`src/rtl/adc_result_serializer.sv`:
```
// Captures SAR conversion results on the rising edge of the selected finished strobe,
// buffers them in a small FIFO and sends each one as a 16-bit framed word, MSB first.
module adc_result_serializer #(
  parameter int DEPTH     = 4,
  parameter int FRAME_GAP = 1
) (
  input  logic                     clk_dig_in,
  input  logic                     rst_n,
  input  logic [9:0]               result_in,
  input  logic                     conv_finished_in,
  input  logic                     conv_finished_osr_in,
  input  logic                     osr_mode_in,
  input  logic                     tx_enable_in,
  output logic                     tx_frame_out,
  output logic                     tx_data_out,
  output logic [$clog2(DEPTH):0]   fifo_level_out,
  output logic                     overflow_out
);

  localparam int AW = (DEPTH > 1) ? $clog2(DEPTH) : 1;
  localparam int LW = $clog2(DEPTH) + 1;

  typedef enum logic [1:0] {IDLE = 2'd0, SHIFT = 2'd1, GAP = 2'd2} state_t;

  logic          cf_q, cfo_q;
  logic [3:0]    seq_q;
  logic [14:0]   mem_q [DEPTH];
  logic [AW-1:0] wr_ptr_q, rd_ptr_q;
  logic [LW-1:0] level_q, level_d;
  logic          ovf_q, ovf_d;
  state_t        state_q;
  logic [15:0]   sr_q;
  logic [3:0]    bit_cnt_q;
  logic [2:0]    gap_cnt_q;
  logic          frame_q, data_q;

  logic          event_s, full_s, pop_s, push_s, drop_s;
  logic [14:0]   word_s, head_s;

  // Event detection, FIFO bookkeeping and sticky overflow next-state
  always_comb begin
    event_s = osr_mode_in ? (conv_finished_osr_in & ~cfo_q) : (conv_finished_in & ~cf_q);
    full_s  = (level_q == LW'(DEPTH));
    pop_s   = (state_q == IDLE) && tx_enable_in && (level_q != '0);
    // A pop in the same cycle frees the slot, so a full FIFO still accepts the push
    push_s  = event_s && (!full_s || pop_s);
    drop_s  = event_s && full_s && !pop_s;
    word_s  = {osr_mode_in, seq_q, result_in};
    head_s  = mem_q[rd_ptr_q];
    case ({push_s, pop_s})
      2'b10:   level_d = level_q + LW'(1);
      2'b01:   level_d = level_q - LW'(1);
      default: level_d = level_q;
    endcase
    if (drop_s) begin
      ovf_d = 1'b1;
    end else if (pop_s) begin
      ovf_d = 1'b0;
    end else begin
      ovf_d = ovf_q;
    end
  end

  // Edge registers, sequence counter and FIFO storage
  always_ff @(posedge clk_dig_in or negedge rst_n) begin
    if (!rst_n) begin
      cf_q     <= 1'b0;
      cfo_q    <= 1'b0;
      seq_q    <= 4'd0;
      wr_ptr_q <= '0;
      rd_ptr_q <= '0;
      level_q  <= '0;
      ovf_q    <= 1'b0;
      for (int i = 0; i < DEPTH; i++) mem_q[i] <= 15'd0;
    end else begin
      cf_q    <= conv_finished_in;
      cfo_q   <= conv_finished_osr_in;
      level_q <= level_d;
      ovf_q   <= ovf_d;
      if (event_s) seq_q <= seq_q + 4'd1;
      if (push_s) begin
        mem_q[wr_ptr_q] <= word_s;
        wr_ptr_q        <= wr_ptr_q + AW'(1);
      end
      if (pop_s) rd_ptr_q <= rd_ptr_q + AW'(1);
    end
  end

  // Transmit FSM; frame and data are registered alongside the state
  always_ff @(posedge clk_dig_in or negedge rst_n) begin
    if (!rst_n) begin
      state_q   <= IDLE;
      sr_q      <= 16'd0;
      bit_cnt_q <= 4'd0;
      gap_cnt_q <= 3'd0;
      frame_q   <= 1'b0;
      data_q    <= 1'b0;
    end else begin
      case (state_q)
        IDLE: begin
          frame_q <= 1'b0;
          data_q  <= 1'b0;
          if (pop_s) begin
            sr_q      <= {ovf_q, head_s};
            data_q    <= ovf_q;
            frame_q   <= 1'b1;
            bit_cnt_q <= 4'd0;
            state_q   <= SHIFT;
          end
        end
        SHIFT: begin
          if (bit_cnt_q == 4'd15) begin
            frame_q   <= 1'b0;
            data_q    <= 1'b0;
            gap_cnt_q <= 3'd0;
            state_q   <= GAP;
          end else begin
            bit_cnt_q <= bit_cnt_q + 4'd1;
            data_q    <= sr_q[14];
            sr_q      <= {sr_q[14:0], 1'b0};
          end
        end
        GAP: begin
          frame_q <= 1'b0;
          data_q  <= 1'b0;
          if (gap_cnt_q == 3'(FRAME_GAP - 1)) begin
            state_q <= IDLE;
          end else begin
            gap_cnt_q <= gap_cnt_q + 3'd1;
          end
        end
        default: begin
          frame_q <= 1'b0;
          data_q  <= 1'b0;
          state_q <= IDLE;
        end
      endcase
    end
  end

  assign tx_frame_out   = frame_q;
  assign tx_data_out    = data_q;
  assign fifo_level_out = level_q;
  assign overflow_out   = ovf_q;

endmodule

```
`config.mk`:
```
export PLATFORM = asap7
export DESIGN_NAME = adc_result_serializer
export DESIGN_NICKNAME = d
export VERILOG_FILES = /design/src/rtl/adc_result_serializer.sv
export SDC_FILE = /design/constraint.sdc
export NUM_CORES = 1
export LEC_CHECK = 0
export BUFFER_PORTS_ARGS = -buffer_cell BUFx2_ASAP7_75t_R
export CAP_MARGIN = 20
export CORE_ASPECT_RATIO = 1.5
export CORE_MARGIN = 0.5
export CORE_UTILIZATION = 55
export CORNER = BC
export DETAILED_ROUTE_END_ITERATION = 6
export PLACE_DENSITY = 0.74
export SYNTH_ARGS = -nofsm -noshare
export SYNTH_HDL_FRONTEND = slang
export SYNTH_SLANG_ARGS = --single-unit
```
`constraint.sdc`:
```
# times in ps, capacitances in fF
create_clock -name clk_dig_in -period 293 [get_ports clk_dig_in]
set_clock_uncertainty 15 [all_clocks]
set_input_delay 29.3 -clock clk_dig_in [delete_from_list [all_inputs] [get_ports clk_dig_in]]
set_output_delay 29.3 -clock clk_dig_in [all_outputs]
set_load 5 [all_outputs]
```
---- Yosys cells after proc, flatten, opt, wreduce, memory -nomap -nowiden ----
Cells that the tools add are included.
operators by class
  bitwise gates (word level) .............. 6
  muxes and demuxes ....................... 29
  order comparisons ....................... 3
  reductions and logical operators ........ 19
  add/subtract/negate cells ............... 7
  equality and inequality tests ........... 11
operators with widths
  kind                   count
  $mux W15               5
  $bwmux W60             1
  $bmux W15 S2           1
  $demux W15 S2          1
  $pmux W15 S2           1
  $pmux W3 S2            2
  $ne A2 B2 Y1 const B   5
  $reduce_and A3 Y1      3
  $add A4 B1 Y4 const B  2
  $mux W4                2
  $pmux W4 S2            1
  $reduce_bool A2 Y1     4
  $mux W1                7
  $add A3 B1 Y3 const B  2
  $ge A3 B3 Y1 const B   2
  $logic_and A1 B1 Y1    6
  $mux W2                3
  $mux W3                2
  $not A2 Y3             2
  $pmux W2 S3            1
  $add A2 B1 Y2 const B  2
  $eq A2 B1 Y1 const B   2
  $eq A2 B2 Y1 const B   2
  $eq A4 B4 Y1 const B   1
  11 further kinds       15
word-level totals
  word-level logic and storage cells ...... 92
  output and inout bits ................... 6
  register bits after elaboration ......... 100

---- Logic depth before layout (Yosys ltp) ----
Gate-level depths: netlist (run 1).
  word-level depth ........................ 7
  mapped depth ............................ 8
  mapped depth without buffers ............ 6

---- Worst setup path before layout (run 1) ----
OpenSTA, ideal clock, no wires.
  path kind ............................... flip-flop to flip-flop
  start point ............................. register level_q[1], in the netlist fifo_level_out[1]
  end point ............................... register mem_q[33] (netlist bit)
  library setup time ...................... 14.6 ps
  data arrival time ....................... 196.1 ps
  stages on the path, launching flop included .. 7
  setup slack ............................. 67.3 ps
  buffers on the path ..................... 2
  cell sequence ........................... DFFASRHQNx1 -> INVx1 -> OR4x2 -> BUFx12f -> NAND3x2 -> BUFx6f -> AO21x2
between the ends
  word-level cells in the longest chain between the ends .. 4
  elaborated cells on any way between the ends .. 6
RTL lines
  element                                                         line    RTL
  start, declared                                                 29      logic [LW-1:0] level_q, level_d;
  start signal, assigned                                          78      level_q <= level_d;
  $eq A3 B3 Y1 / $reduce_bool A3 Y1 (equally long branches)       43, 44
  $logic_not A1 Y1 / $logic_and A1 B1 Y1 (equally long branches)  46, 44
  $logic_or A1 B1 Y1 (*)                                          46      push_s = event_s && (!full_s || pop_s);
  $logic_and A1 B1 Y1 (*)                                         46
  end signal, assigned by index                                   82      mem_q[wr_ptr_q] <= word_s;
  end, declared                                                   27      logic [14:0] mem_q [DEPTH];
Mark *: on every way between the ends. The rest lies on a longest branch, timed or not.
A chain may end at the register's enable or synchronous reset.

---- Final worst setup path (run 1) ----
  start point ............................. register state_q[0]
  end point ............................... register mem_q[33] (netlist bit)
between the ends
  word-level cells in the longest chain between the ends .. 5
RTL lines
  element                            line  RTL
  start, declared                    31    state_t state_q;
  start signal, assigned             92    state_q <= IDLE;
  start signal, assigned             108   state_q <= SHIFT;
  start signal, assigned             116   state_q <= GAP;
  $logic_not A2 Y1                   44    pop_s = (state_q == IDLE) && tx_enable_in && (level_q != '0);
  $logic_and A1 B1 Y1 (2 in series)  44
  $logic_or A1 B1 Y1                 46
  $logic_and A1 B1 Y1                46
No other way between the ends.

==> results of run 1 <==
==> registers in the layout (all words and copies together), names as in the netlist, 2 cells and up <==
signal,cells
bit_cnt_q,4
seq_q,4
rd_ptr_q,2
gap_cnt_q,3
wr_ptr_q,2
state_q,2
mem_q,60
fifo_level_out,3
sr_q,15
==> timing repair <==
action,in CTS,in global routing
endpoints found under the hold margin,72,6
setup buffers,0,0
hold buffers,34,3
==> stage by stage <==
stage	instance area (sq um)	util (%)	total power [mW]	setup WS (ps)
after floorplan	81.7	-	2.21	67.3
after global placement	84.2	61.2	2.30	52.7
after detailed placement	84.2	61.2	2.32	49.5
after CTS	88.3	64.2	2.61	43.8
after global routing	88.5	64.4	2.70	37.1
final	88.5	64.4	2.61	43.1
==> logic make-up after synthesis <==
kind of cell / share of synthesized area [%]
other cells: 0.0565
compound gates: 21.0
xor+xnor: 1.45
simple gates: 19.2
flops: 49.0
buf+inv: 9.32
==> synth_stat cells, types with 2 or more instances <==
library cell	number	area [sq um]
BUFx6f	3	0.437
OAI21x1	7	0.816
NAND3x1	4	0.642
AO32x1	6	0.700
AO222x2	14	2.45
AND2x2	6	0.525
OR2x2	16	1.40
OA211x2	4	0.467
AO21x1	61	5.34
BUFx3	9	0.787
INVx2	2	0.117
OR4x1	2	0.204
BUFx4f	2	0.233
OR3x1	9	0.787
AND4x1	61	6.23
AO21x2	10	1.02
AND3x1	4	0.350
XNOR2x2	4	0.642
AOI21x1	23	2.68
OA21x2	19	1.94
XOR2x2	3	0.481
INVx1	78	3.41
NAND3x2	2	0.583
DFFASRHQNx1	100	37.9
NOR2x1	35	3.06
BUFx2	27	1.97
NAND2x1	7	0.612
==> worst reg2reg max path: stages (launching register included) <==
cell and delay (ps):
DFFASRHQNx1 59, AND3x4 33, OR4x2 54, NAND3x2 48
AO21x2 26
==> routing by layer <==
metal	global-route usage (%)	vias up	share of wire, %
M7	0	-	0
M3	23.6	288	55
M5	2.40	0	1.7
M4	1.96	23	9.1
M1	-	2005	-
M2	26.2	2963	34
M6	0	0	0
==> final timing paths <==
check / to / startpoint / slack (ps)
min in group clk_dig_in: mem_q[14]$_DFFE_PN0P_ / osr_mode_in / 7
setup / recovery: mem_q[33]$_DFFE_PN0P_ / state_q[0]$_DFFE_PN0P_ / 43
max in group asynchronous: sr_q[5]$_DFFE_PN0P_ / rst_n / 227
setup reg to reg: mem_q[33]$_DFFE_PN0P_ / state_q[0]$_DFFE_PN0P_ / 43
hold reg to reg: mem_q[58]$_DFFE_PN0P_ / mem_q[58]$_DFFE_PN0P_ / 25
hold / removal: sr_q[0]$_DFFE_PN0P_ / rst_n / 5
==> power by group <==
group / leakage, nW / internal (mW) / total, mW / switching [mW]
clock network: 1.29 / 0.115 / 0.291 / 0.176
logic: 26.5 / 0.635 / 1.27 / 0.637
registers: 11.7 / 0.863 / 1.05 / 0.189
==> area by class of cell <==
| type | instances | area (sq um) | area share [%] |
|---|---|---|---|
| sequential | 100 | 37.9 | 42.8 |
| multi-input combinational | 305 | 32.2 | 36.4 |
| timing repair buffer | 73 | 5.72 | 6.46 |
| tie | 100 | 4.37 | 4.94 |
| inverter | 80 | 3.53 | 3.99 |
| tap | 106 | 3.09 | 3.49 |
| clock buffer | 12 | 1.30 | 1.47 |
| clock inverter | 4 | 0.379 | 0.428 |
==> results.json, run 1 <==
{
  "design.final.nets": 685,
  "cts_resized": 0,
  "finalMaxSlewViolations": 0,
  "cpLargestDelayFamily": "simple AND/OR/NAND/NOR gates",
  "die_h_microns": 15.5,
  "vias_per_cell": 6.77,
  "crit_arrival_ps": 270,
  "dr.pass1.iters": 4,
  "seq_area_frac_synth_pct": 49.0,
  "overflow": 0,
  "syn_inst": 528,
  "path_cells": "AND3x4 -> OR4x2 -> NAND3x2 -> AO21x2",
  "clock_path_buffers": 2,
  "min_path_type": "input pin to asynchronous set/reset pin",
  "core_sq_um": 138,
  "ys_async_sr_fraction_pct": 100,
  "end_kind": "register",
  "critPathKind": "register to register",
  "pwr_density_cell_nw_per_um2": 29500,
  "drive_gt1_share_pct": 25.7,
  "dieArea_sq_um": 166,
  "yosysUniqueCellTypes": 37,
  "max_stage_delay_ps": 59,
  "maxSlewHeadroom_pct": 67.2,
  "layout_common_cells": "DFFASRHQNx1 (100), TIEHIx1 (100), INVx1 (78)",
  "drcViolationCount": 0,
  "grt_pass1_wl_mm": 2.35,
  "synthFlopType": "DFFASRHQNx1",
  "yosys_warnings": 1,
  "hold_violations": 0,
  "drt_iter0_drc": 175,
  "cp_max_fo": 15,
  "dp.cells": 727,
  "drt-total-wl_mm": 1.42,
  "fmax_ghz": 4.00,
  "avgSynthCellArea_sq_um": 0.147,
  "finalSetupViolations": 0,
  "clk_transition_reported_paths_ps": 22,
  "cts-root-buf": "BUFx4",
  "cts_tree": "done",
  "antennaDiodeCount": 0,
  "rows": 53,
  "cts_made_buffers": 9,
  "cts.sinks": 100,
  "p_leak_nw": 39.4,
  "fin_cells": 780,
  "tightest_slew_ps": 105,
  "worst-path-buf-inv": 0,
  "m3_length_microns": 786,
  "grtUsageTotal_pct": 11.1,
  "wl_m2_microns": 482,
  "required_ps": 313,
  "m4_length_microns": 129,
  "gp_congestion": 0.555,
  "start_kind": "register",
  "maxCapViolCount": 0,
  "cp.depth": 4,
  "n_fill_cell": 747,
  "critPathSlowestCell": "DFFASRHQNx1",
  "area_delta_synth_final_pct": 14.4,
  "setup_tns_ps": 0,
  "clk_latency_ps": 50,
  "ioPinCount": 22,
  "period_minus_slack_ps": 250,
  "postRouteAntennaNets": 0,
  "r2r_cells": 4,
  "yosys_register_bits": 100,
  "period_share_pct": 85.3,
  "num_vias": 5279,
  "grt_pass1_vias": 4905,
  "rsz0062_at_grt": "false",
  "hpwl_microns": 981,
  "fin_hold_ws_ps": 4.54,
  "wl_per_cell_microns": 1.82,
  "status": "finished clean",
  "ir_drop_mv": 11.9,
  "io_buffers": 21,
  "start_util_pct": 56.3,
  "synth_area_sq_um": 77.4,
  "h-tree-depth": 3,
  "grt_max_degree": 63,
  "die_w_microns": 10.7
}
Power figures use the tool's default switching activity.
==> run 2: changes to the inputs <==
--- a/config.mk
+++ b/config.mk
@@ -11,6 +11,7 @@
 export CORE_MARGIN = 0.5
 export CORE_UTILIZATION = 55
 export CORNER = BC
+export CTS_BUF_LIST = BUFx8_ASAP7_75t_R
 export DETAILED_ROUTE_END_ITERATION = 6
 export PLACE_DENSITY = 0.74
 export SYNTH_ARGS = -nofsm -noshare
==> run 2 against run 1 <==
Compared with the run above: die area unchanged; clock-buffer cell count is 3 lower; cell count down 2.4%; global-route usage decreased by 0.19 points; total power up 1.5%; clock power rose by 14%; flip-flop and latch count did not move; register-to-register slack gained 2 ps; utilization decreased by 0.70 points.
==> results.json, run 2 (synthesized netlist as in run 1, its figures left out) <==
{
  "die_w_microns": 10.7,
  "hold_violations": 0,
  "drt-total-wl_mm": 1.40,
  "grt_pass1_wl_mm": 2.31,
  "overflow": 0,
  "maxSlewHeadroom_pct": 66.3,
  "largest_reg_flops": 60,
  "postRouteAntennaNets": 0,
  "finalSetupViolations": 0,
  "largest_registers": "mem_q x60, sr_q x15",
  "critPathSlowestCell": "DFFASRHQNx1",
  "n_fill_cell": 739,
  "drive_gt1_share_pct": 23.2,
  "setup_tns_ps": 0,
  "h-tree-depth": 3,
  "die_h_microns": 15.5,
  "p_leak_nw": 39.0,
  "hpwl_microns": 981,
  "min_path_type": "input pin to asynchronous set/reset pin",
  "worstReg2RegStart": "state_q[0]$_DFFE_PN0P_",
  "path_cells": "AND3x4 -> OR4x2 -> NAND3x2 -> AO21x2",
  "rows": 53,
  "tightest_slew_ps": 108,
  "drcViolationCount": 0,
  "maxCapViolCount": 0,
  "ir_drop_mv": 11.9,
  "crit_arrival_ps": 260,
  "grt_pass1_vias": 4774,
  "ioPinCount": 22,
  "layout_common_cells": "DFFASRHQNx1 (100), TIEHIx1 (100), INVx1 (80)",
  "max_stage_delay_ps": 58,
  "dr.pass1.iters": 4,
  "critPathKind": "register to register",
  "vias_per_cell": 6.82,
  "pwr_density_cell_nw_per_um2": 30300,
  "design.final.nets": 666,
  "cts_hold_buf": 18,
  "required_ps": 305,
  "area_delta_synth_final_pct": 13.1,
  "start_kind": "register",
  "fmax_ghz": 4.03,
  "regToRegEndpoint": "mem_q[33]$_DFFE_PN0P_",
  "dpl_cell_area_sq_um": 84.2,
  "r2r_cells": 4,
  "cts_tree": "done",
  "grt_max_degree": 63,
  "drt_iter0_drc": 141,
  "end_kind": "register",
  "fin_util_pct": 63.7,
  "status": "finished clean",
  "rsz0062_at_grt": "false",
  "clk_transition_reported_paths_ps": 15,
  "start_util_pct": 56.3,
  "cts_setup_buffers": 0,
  "period_share_pct": 84.6,
  "core_sq_um": 138,
  "antennaDiodeCount": 0,
  "cts_made_buffers": 9,
  "largest-register": "mem_q",
  "cp_max_fo": 15,
  "finalMaxSlewViolations": 0,
  "grtUsageTotal_pct": 10.9,
  "period_minus_slack_ps": 248,
  "final_area_sq_um": 87.6,
  "cts_resized": 0,
  "wl_per_cell_microns": 1.84,
  "io_buffers": 21,
  "gp_congestion": 0.555,
  "cts-root-buf": "BUFx8",
  "power_mw": 2.66,
  "r2r_setup_slack_ps": 45,
  "num_vias": 5189,
  "clk_latency_ps": 43,
  "dieArea_sq_um": 166,
  "clock_path_buffers": 2,
  "cts.sinks": 100
}
run 2: final cells by class:
type	count	area [sq um]	share of cell area [%]
clock buffer	9	1.57	1.80
clock inverter	7	0.525	0.599
inverter	80	3.53	4.03
multi-input combinational	305	32.2	36.8
sequential	100	37.9	43.3
tap	106	3.09	3.53
tie	100	4.37	5.00
timing repair buffer	54	4.33	4.95
run 2: metal layers:
layer | routed length (microns) | up-vias | track usage [%]
M4 | 118 | 20 | 2.21
M6 | 0 | 0 | 0
M2 | 486 | 2927 | 25.6
M5 | 23 | 0 | 2.15
M7 | 0 | - | 0
M3 | 775 | 275 | 23.2
M1 | - | 1967 | -
run 2: worst max path at each step:
stage	start	endpoint	slack, ps	depth (start not counted)
final	state_q[0]$_DFFE_PN0P_	mem_q[33]$_DFFE_PN0P_	45	4
after global routing	state_q[0]$_DFFE_PN0P_	mem_q[33]$_DFFE_PN0P_	40	4
after detailed placement	state_q[0]$_DFFE_PN0P_	mem_q[34]$_DFFE_PN0P_	50	4
after global placement	state_q[0]$_DFFE_PN0P_	mem_q[35]$_DFFE_PN0P_	53	4
after CTS	state_q[0]$_DFFE_PN0P_	mem_q[33]$_DFFE_PN0P_	46	4
after floorplan	fifo_level_out[1]$_DFFE_PN0P_	mem_q[33]$_DFFE_PN0P_	67	6
run 2: critical path: cells and delay by family (launching register included):
kind | cells | cell delay (ps)
AOI/OAI and AO/OA | 1 | 25
DFF | 1 | 58
and+or+nand+nor | 3 | 129
run 2: report_power, final:
group / switching, mW / leakage [nW] / total, mW / internal (mW)
logic: 0.636 / 25.6 / 1.27 / 0.631
registers: 0.189 / 11.7 / 1.06 / 0.867
clock network: 0.181 / 1.73 / 0.333 / 0.151
run 2: metrics by stage:
step / setup WS [ps] / instances / hold WS (ps)
CTS: 45.6 / 761 / 2.89
detailed placement: 49.5 / 727 / 17.4
global route: 39.7 / 761 / 2.88
floorplan: 67.3 / 627 / -2.60
finish: 45.1 / 761 / 3.51
global placement: 52.7 / 727 / 17.2
==> run 3: changes to the inputs <==
==> constraint.sdc (replaced) <==
# times in ps, capacitances in fF
create_clock -name clk_dig_in -period 250 [get_ports clk_dig_in]
set_clock_uncertainty 15 [all_clocks]
set_input_delay 25 -clock clk_dig_in [delete_from_list [all_inputs] [get_ports clk_dig_in]]
set_output_delay 25 -clock clk_dig_in [all_outputs]
set_load 5 [all_outputs]
==> run 3 against run 2 <==
Compared with the run above: non-clock buffer count grew 13; maximum frequency grew 2.8%; clock power grew 26%; cell area grew 2.1%; first-iteration DRC count shrank 26%; largest power group unchanged.
==> results.json, run 3 (synthesized netlist as in run 1, its figures left out) <==
{
  "min_from": "result_in[9]",
  "end_kind": "register",
  "r2r_cells": 4,
  "multi_input_area_sq_um": 32.2,
  "status": "finished clean",
  "period_share_pct": 96.5,
  "p_leak_nw": 40.6,
  "min_path_type": "input pin to register",
  "maxSlewHeadroom_pct": 74.3,
  "worstReg2RegStart": "state_q[0]$_DFFE_PN0P_",
  "rows": 53,
  "drcViolationCount": 0,
  "hpwl_mm": 1.02,
  "clk_transition_reported_paths_ps": 17,
  "max_stage_delay_ps": 58,
  "grtUsageTotal_pct": 11.0,
  "antennaDiodeCount": 0,
  "holdPathStages": 4,
  "grt_pass1_vias": 4750,
  "drt_iter0_drc": 104,
  "fin_util_pct": 65.0,
  "cpLargestDelayFamily": "simple AND/OR/NAND/NOR gates",
  "ioPinCount": 22,
  "postRouteAntennaNets": 0,
  "worst-path-buf-inv": 0,
  "start_kind": "register",
  "dp.cells": 738,
  "wl_per_cell_microns": 1.83,
  "grt_max_degree": 40,
  "io_buffers": 21,
  "critPathSlowestCell": "OR4x2",
  "critPathKind": "register to register",
  "pwr_density_cell_nw_per_um2": 35800,
  "regArea_sq_um": 37.9,
  "design.final.nets": 679,
  "tightest_slew_ps": 82.1,
  "core_sq_um": 138,
  "min_to": "mem_q[24]$_DFFE_PN0P_",
  "final_area_sq_um": 89.4,
  "largest_reg_flops": 60,
  "n_fill_cell": 729,
  "ir_drop_mv": 10.0,
  "dpl_cell_area_sq_um": 85.5,
  "required_ps": 263,
  "r2r_setup_slack_ps": 9,
  "period_minus_slack_ps": 241,
  "hold_violations": 0,
  "largest-register": "mem_q",
  "die_h_microns": 15.5,
  "cts_setup_buffers": 0,
  "cts-root-buf": "BUFx8",
  "largest_registers": "mem_q x60, sr_q x15",
  "grt_pass1_wl_mm": 2.32,
  "drt-total-wl_mm": 1.42,
  "cp.depth": 4,
  "cts_tree": "done",
  "die_w_microns": 10.7,
  "area_delta_synth_final_pct": 15.5,
  "clock_path_buffers": 2,
  "gp_congestion": 0.555,
  "overflow": 0,
  "finalSetupViolations": 0,
  "start_util_pct": 56.3,
  "finalMaxSlewViolations": 0,
  "crit_arrival_ps": 254,
  "layout_common_cells": "DFFASRHQNx1 (100), TIEHIx1 (100), INVx1 (78)",
  "rsz0062_at_grt": "false",
  "setup_tns_ps": 0,
  "fin_hold_ws_ps": 1.41,
  "fmax_ghz": 4.15,
  "h-tree-depth": 3,
  "fin_cells": 774,
  "dr.pass1.iters": 4,
  "maxCapViolCount": 0,
  "clk_latency_ps": 43,
  "vias_per_cell": 6.80,
  "drive_gt1_share_pct": 25.0,
  "cp_max_fo": 16,
  "path_cells": "AND3x4 -> OR4x2 -> NAND3x2 -> AO21x2",
  "regToRegEndpoint": "mem_q[5]$_DFFE_PN0P_",
  "num_vias": 5261,
  "dieArea_sq_um": 166,
  "cts_made_buffers": 9,
  "cts.sinks": 100
}
## run 3: changes by cell type in the layout (fill, tap and decap cells not counted)
cell and change:
INVx5 +1, BUFx6f +6, CKINVDCx5p33 +1, INVx4 -2
BUFx8 +1, BUFx2 +2, INVx2 +1, BUFx3 +5
INVx1 -2
## run 3: power breakdown
group | total (mW) | switching [mW] | internal, mW
registers | 1.23 | 0.213 | 1.01
logic | 1.56 | 0.771 | 0.785
clock network | 0.421 | 0.223 | 0.197
## run 3: stage by stage
| step | power, mW | worst slack, ps |
|---|---|---|
| finish | 3.20 | 8.86 |
| global placement | 2.76 | 17.7 |
| detailed placement | 2.79 | 15.1 |
| floorplan | 2.59 | 24.3 |
| global route | 3.30 | 3.40 |
| CTS | 3.21 | 11.9 |
## run 3: how the worst max path moves through the flow
stage	slack, ps	startpoint	end
2_1_floorplan	24	fifo_level_out[1]$_DFFE_PN0P_	mem_q[33]$_DFFE_PN0P_
3_3_place_gp	18	state_q[0]$_DFFE_PN0P_	mem_q[7]$_DFFE_PN0P_
3_5_place_dp	15	state_q[0]$_DFFE_PN0P_	mem_q[6]$_DFFE_PN0P_
4_1_cts	12	state_q[0]$_DFFE_PN0P_	mem_q[5]$_DFFE_PN0P_
5_1_grt	3	state_q[0]$_DFFE_PN0P_	mem_q[5]$_DFFE_PN0P_
6_report	9	state_q[0]$_DFFE_PN0P_	mem_q[5]$_DFFE_PN0P_
## run 3: layout make-up
cell class	instances	area share [%]
clock inverter	6	0.832
tap	106	3.46
tie	100	4.89
multi-input combinational	305	36.1
sequential	100	42.4
inverter	80	3.95
clock buffer	10	1.96
timing repair buffer	67	6.47
## run 3: what timing repair did
action                                  CTS  global route
endpoints found under the setup margin    0             0
gates resized for setup                   0             0
endpoints found under the hold margin    66             0
hold buffers                             20             0
## run 3: routing by layer
layer  wire, microns  vias up  track usage (%)
M1                 -     1994                -
M2               503     2958             26.6
M3               773      274             23.0
M4               114       35             1.86
M5                28        0             2.40
M6                 0        0                0
M7                 0        -                0
## run 3: worst register-to-register path, delay by kind of cell (launching register included)
family	cells	stage delay, ps
AOI/OAI and AO/OA	1	27
DFF	1	46
and+or+nand+nor	3	139
